[src/rtl/imem_if.sv]
// Instruction-memory request/ready port: the fetch stage drives req/addr and the
// memory answers with ready/rdata.
interface imem_if;
  logic        req;
  logic [15:0] addr;
  logic        ready;
  logic [15:0] rdata;

  modport master (output req, output addr, input ready, input rdata);
  modport slave  (input req, input addr, output ready, output rdata);
endinterface

[src/rtl/fetch.sv]
// Instruction-fetch stage: owns the PC, drives a variable-latency imem port and holds
// the IF/ID register with a one-entry skid buffer, redirect squash and halt handling.
module fetch #(
  parameter logic [15:0] ResetPc = 16'h0000,
  parameter logic [15:0] NopInst = 16'h1000
) (
  input  logic        clk_i,
  input  logic        rst_ni,
  imem_if.master      imem,
  input  logic        stall_i,
  input  logic        redirect_i,
  input  logic [15:0] redirect_pc_i,
  output logic [15:0] pc_o,
  output logic [15:0] pc_plus1_o,
  output logic [15:0] inst_o,
  output logic        inst_valid_o
);

  typedef enum logic [1:0] {StFetch, StHold, StHalted} state_e;

  state_e      state_q, state_d;
  logic        req_q, req_d;
  logic [15:0] addr_q, addr_d;
  logic [15:0] next_q, next_d;
  logic        squash_q, squash_d;
  logic [15:0] skid_pc_q, skid_pc_d;
  logic [15:0] skid_inst_q, skid_inst_d;
  logic [15:0] pc_q, pc_d;
  logic [15:0] pc_plus1_q, pc_plus1_d;
  logic [15:0] inst_q, inst_d;
  logic        valid_q, valid_d;

  logic accept;
  logic rdata_halt;

  assign accept     = req_q & imem.ready & ~squash_q & ~redirect_i;
  assign rdata_halt = (imem.rdata[15:12] == 4'b0000);

  always_comb begin
    state_d     = state_q;
    addr_d      = addr_q;
    next_d      = next_q;
    squash_d    = squash_q;
    skid_pc_d   = skid_pc_q;
    skid_inst_d = skid_inst_q;
    pc_d        = pc_q;
    pc_plus1_d  = pc_plus1_q;
    inst_d      = inst_q;
    valid_d     = valid_q;

    if (redirect_i) begin
      inst_d  = NopInst;
      valid_d = 1'b0;
      state_d = StFetch;
      // The outstanding request must complete before the address may change.
      if (req_q && !imem.ready) begin
        squash_d = 1'b1;
        next_d   = redirect_pc_i;
      end else begin
        squash_d = 1'b0;
        addr_d   = redirect_pc_i;
      end
    end else if (state_q == StHold) begin
      if (!stall_i) begin
        pc_d       = skid_pc_q;
        pc_plus1_d = skid_pc_q + 16'd1;
        inst_d     = skid_inst_q;
        valid_d    = 1'b1;
        state_d    = (skid_inst_q[15:12] == 4'b0000) ? StHalted : StFetch;
      end
    end else if (state_q == StFetch) begin
      if (req_q && imem.ready && squash_q) begin
        addr_d   = next_q;
        squash_d = 1'b0;
      end
      if (accept) begin
        addr_d = addr_q + 16'd1;
        if (stall_i) begin
          skid_pc_d   = addr_q;
          skid_inst_d = imem.rdata;
          state_d     = StHold;
        end else begin
          pc_d       = addr_q;
          pc_plus1_d = addr_q + 16'd1;
          inst_d     = imem.rdata;
          valid_d    = 1'b1;
          state_d    = rdata_halt ? StHalted : StFetch;
        end
      end else if (!stall_i) begin
        inst_d  = NopInst;
        valid_d = 1'b0;
      end
    end

    req_d = (state_d == StFetch);
  end

  always_ff @(posedge clk_i or negedge rst_ni) begin
    if (!rst_ni) begin
      state_q     <= StFetch;
      req_q       <= 1'b0;
      addr_q      <= ResetPc;
      next_q      <= ResetPc;
      squash_q    <= 1'b0;
      skid_pc_q   <= ResetPc;
      skid_inst_q <= NopInst;
      pc_q        <= ResetPc;
      pc_plus1_q  <= ResetPc + 16'd1;
      inst_q      <= NopInst;
      valid_q     <= 1'b0;
    end else begin
      state_q     <= state_d;
      req_q       <= req_d;
      addr_q      <= addr_d;
      next_q      <= next_d;
      squash_q    <= squash_d;
      skid_pc_q   <= skid_pc_d;
      skid_inst_q <= skid_inst_d;
      pc_q        <= pc_d;
      pc_plus1_q  <= pc_plus1_d;
      inst_q      <= inst_d;
      valid_q     <= valid_d;
    end
  end

  assign imem.req     = req_q;
  assign imem.addr    = addr_q;
  assign pc_o         = pc_q;
  assign pc_plus1_o   = pc_plus1_q;
  assign inst_o       = inst_q;
  assign inst_valid_o = valid_q;

endmodule

[src/flat_wrapper.sv]
// flat-port wrapper written by rule: the top's interface ports become plain ports
module fetch_flat 
#(
  parameter logic [15:0] ResetPc = 16'h0000,
  parameter logic [15:0] NopInst = 16'h1000
)
  (clk_i, rst_ni, stall_i, redirect_i, redirect_pc_i, pc_o, pc_plus1_o, inst_o, inst_valid_o, imem_req, imem_addr, imem_ready, imem_rdata);
  imem_if imem_i ();
  input  logic clk_i;
  input  logic rst_ni;
  input  logic stall_i;
  input  logic redirect_i;
  input  logic [15:0] redirect_pc_i;
  output logic [15:0] pc_o;
  output logic [15:0] pc_plus1_o;
  output logic [15:0] inst_o;
  output logic inst_valid_o;
  output wire logic [$bits(imem_i.req)-1:0] imem_req;
  output wire logic [$bits(imem_i.addr)-1:0] imem_addr;
  input wire logic [$bits(imem_i.ready)-1:0] imem_ready;
  input wire logic [$bits(imem_i.rdata)-1:0] imem_rdata;
  assign imem_req = imem_i.req;
  assign imem_addr = imem_i.addr;
  assign imem_i.ready = imem_ready;
  assign imem_i.rdata = imem_rdata;
  fetch #(.ResetPc(ResetPc), .NopInst(NopInst)) u_core (.clk_i(clk_i), .rst_ni(rst_ni), .imem(imem_i), .stall_i(stall_i), .redirect_i(redirect_i), .redirect_pc_i(redirect_pc_i), .pc_o(pc_o), .pc_plus1_o(pc_plus1_o), .inst_o(inst_o), .inst_valid_o(inst_valid_o));
endmodule
[config.mk]
export PLATFORM = ihp-sg13g2
export DESIGN_NAME = fetch_flat
export DESIGN_NICKNAME = d
export VERILOG_FILES = /design/src/rtl/imem_if.sv /design/src/rtl/fetch.sv /design/src/flat_wrapper.sv
export SDC_FILE = /design/constraint.sdc
export NUM_CORES = 1
export LEC_CHECK = 0
export BUFFER_PORTS_ARGS = -buffer_cell sg13g2_buf_4
export CAP_MARGIN = 10
export CORE_MARGIN = 18
export CORE_UTILIZATION = 57
export CTS_CLUSTER_DIAMETER = 60
export DETAILED_ROUTE_END_ITERATION = 8
export PLACE_DENSITY = 0.82
export SYNTH_ARGS = -nofsm -noshare
export SYNTH_HDL_FRONTEND = slang
export SYNTH_SLANG_ARGS = --single-unit
[constraint.sdc]
create_clock -name clk_i -period 1.5 [get_ports clk_i]
set_input_delay 0.075 -clock clk_i [delete_from_list [all_inputs] [get_ports clk_i]]
set_output_delay 0.075 -clock clk_i [all_outputs]
set_load 0.03 [all_outputs]
==> results.yml <==
clock_tree:
  cts_setup_buffers: 0
  cts_buffers: 49
  clock-root-buffer: "buf_8"
  clock_path_buffers: 3
  cts_tree: "built"
  cts.sinks: 117
  path_clk_slew_ns: 0.02
  htreeDepth: 5
  worstSkewPairLatency_ns: 0.36
setup_path:
  path_buf_inv: 1
  slowest_delay_ns: 0.29
  crit_type: "register to register"
  cp.required_ns: 1.74
  critPathLaunchType: "register"
  crit_path_end_kind: "register"
  cp_cell_sequence: "nand4_1, buf_1, nor4_2, xor2_1, a221oi_1, o21ai_1"
  cpLargestDelayFamily: "simple AND/OR/NAND/NOR gates"
  timing.critical_path.slowest_stage_cell: "nor4_2"
  cp_data_arrival_time_ns: 1.72
  crit_fanout: 8
placement:
  dp.cells: 749
  place.gp.congestion: 0.498
  io_buffers: 102
  hpwl_mm: 17.3
synthesis:
  synth_cells: 609
  synthFlopType: "dfrbpq_1"
  synth_seq_cells: 117
  netlist.area_leader.share: 0.509
  syn_avg_cell_area_um2: 18.5
  synth_common_cells: "117 x dfrbpq_1, 70 x mux2_1, 58 x nand2_1, 57 x o21ai_1, 39 x a21oi_1"
  synth_fp_nets: 646
  yosysMostFrequentCell: "dfrbpq_1"
  synth-seq-area-share: 0.509
  yosysTopAreaCell: "dfrbpq_1"
  netlist_area_um2: 11300
  yosysUniqueCellTypes: 31
  ys.warnings.count: 1
  yosys-top-cells-area: "dfrbpq_1 51%, mux2_1 11%, buf_8 5.0%, o21ai_1 4.6%, nand2_1 3.7%"
sta:
  setup_viol: 0
  max_slew_margin: 0.868
  drv_fanout: 1
  post-route-period-util: 0.989
  hold_violations: 0
  fmax_mhz: 674
  holdWs_ns: 0.0799
  fin_skew_ns: 0.0114
  post-route-min-period_ns: 1.48
  worst_pin_slew_ns: 0.332
  finalMaxSlewViolations: 0
layout:
  drive_above_1_share: 0.204
  fin_cells: 845
  multi_input_area_um2: 4480
  area_growth_pct: 31.1
  utilization: 0.774
  fill_cells: 675
  antenna_cells: 0
  seq_area_um2: 5730
  layout.nets: 873
drt:
  wirelength_mm: 24.9
  drtPass1Iterations: 5
  drc: 0
  routed_via_density: 6.40
  ant_nets: 0
  vias: 5406
  wire_per_inst_um: 29.4
  drt_iter0_drc: 320
grt:
  overflow: 0
  first_global_vias: 5440
  grt_pass1_wl_mm: 38.3
  grtUsageTotal: 0.107
  grt_max_degree: 17
  antenna_found_initial: 0
outcome:
  status: "complete, but fails checks"
  violations: "max-fanout violations"
floorplan:
  ios: 103
  die_h_um: 177
  initial_utilization: 0.590
  die-area_um2: 31200
  core_area_um2: 19100
  nWellTaps: 0
  dieWidth_um: 177
  rows: 36
power:
  switching_share: 0.246
  p_switching_mw: 3.19
  power_leakage_nw: 425
  combPwrFrac: 0.199
  seqPwrFrac: 0.455
  peakVddDrop_uv: 43500
  power.internal_mw: 9.76
  power.total_mw: 13.0
  powerDensity_nw_per_um2: 878
  pwr-share-clk: 0.345
hold_path:
  hold_path.class: "input port to asynchronous set/reset pin"
flow_run:
  maxCapViolCount: 0
-- area by class of cell --
cell class,count,area share
flip-flops and latches,117,0.388
clock inverters,11,0.00406
multi-input cells,401,0.304
repair buffers,234,0.190
inverters,33,0.0122
clock buffers,49,0.102
-- path summary, 6_finish.rpt --
path	endpoint	start	cells past startpoint	slack, ns
setup / recovery	u_core.pc_plus1_o[14]	u_core.imem.addr[3]	6	0.02
hold / removal	u_core.skid_inst_q[6]	rst_ni	2	0.08
setup reg to reg	u_core.pc_plus1_o[14]	u_core.imem.addr[3]	6	0.02
hold reg to reg	u_core.pc_o[11]	u_core.pc_o[11]	2	0.28
max in group asynchronous	u_core.skid_inst_q[1]	rst_ni	3	1.02
min in group clk_i	u_core.inst_o[12]	redirect_i	3	0.24
-- sequential cells by signal (all words and copies together), names as in the netlist --
register	count
u_core.skid_inst_q	16
u_core.next_q	16
u_core.inst_o	16
u_core.imem.addr	16
u_core.skid_pc_q	16
u_core.squash_q	1
u_core.inst_valid_o	1
u_core.pc_plus1_o	16
u_core.pc_o	16
u_core.state_q	2
u_core.imem.req	1
-- layer usage --
layer	global-route usage	vias to the layer above	routed length (µm)
Metal2	0.283	2540	13300
Metal1	-	2663	-
Metal5	0	-	0
Metal3	0.158	203	10500
Metal4	0.00363	0	1130
-- placed cells by master, fill, tap and decap left out, types with 16 or more instances in the layout --
master	n
buf_1	83
inv_1	44
o21ai_1	57
mux2_1	70
dlygate4sd3_1	36
nor2_1	34
a22oi_1	26
dfrbpq_1	117
xnor2_1	17
buf_4	102
buf_16	16
nand2_1	58
buf_8	34
a21oi_1	39
-- stage by stage --
| stage | setup WS [ns] | instance area, µm² | TNS [ns] |
|---|---|---|---|
| final | 0.0172 | 14800 | 0 |
| after CTS | 0.0517 | 14800 | 0 |
| after floorplan | 0.234 | 11300 | 0 |
| after global placement | 0.191 | 12600 | 0 |
| after detailed placement | 0.118 | 12600 | 0 |
| after global routing | -0.0272 | 14800 | -0.0483 |
-- what timing repair did --
item / CTS / global route
endpoints found under the hold margin: 49 / 0
gates resized for setup: 0 / 2
hold buffers: 36 / 0
setup endpoints to repair: 0 / 8
-- power by group through the flow --
stage | Combinational [mW] | Sequential (mW) | Clock [mW]
global route | 2.79 | 5.97 | 4.64
floorplan | 1.34 | 6.13 | 0
CTS | 2.59 | 5.88 | 4.43
global placement | 2.43 | 5.85 | 0
finish | 2.58 | 5.90 | 4.47
detailed placement | 2.49 | 5.89 | 0
-- cell families after synthesis --
| group | after synthesis | synth area share |
|---|---|---|
| buffers and inverters | 91 | 0.0925 |
| multiplexers | 70 | 0.113 |
| AND/OR/NAND/NOR | 172 | 0.136 |
| flip-flops | 117 | 0.509 |
| AO/OA/AOI/OAI | 135 | 0.118 |
| XOR/XNOR | 24 | 0.0310 |
No activity file was read; power rests on OpenSTA's default activity.
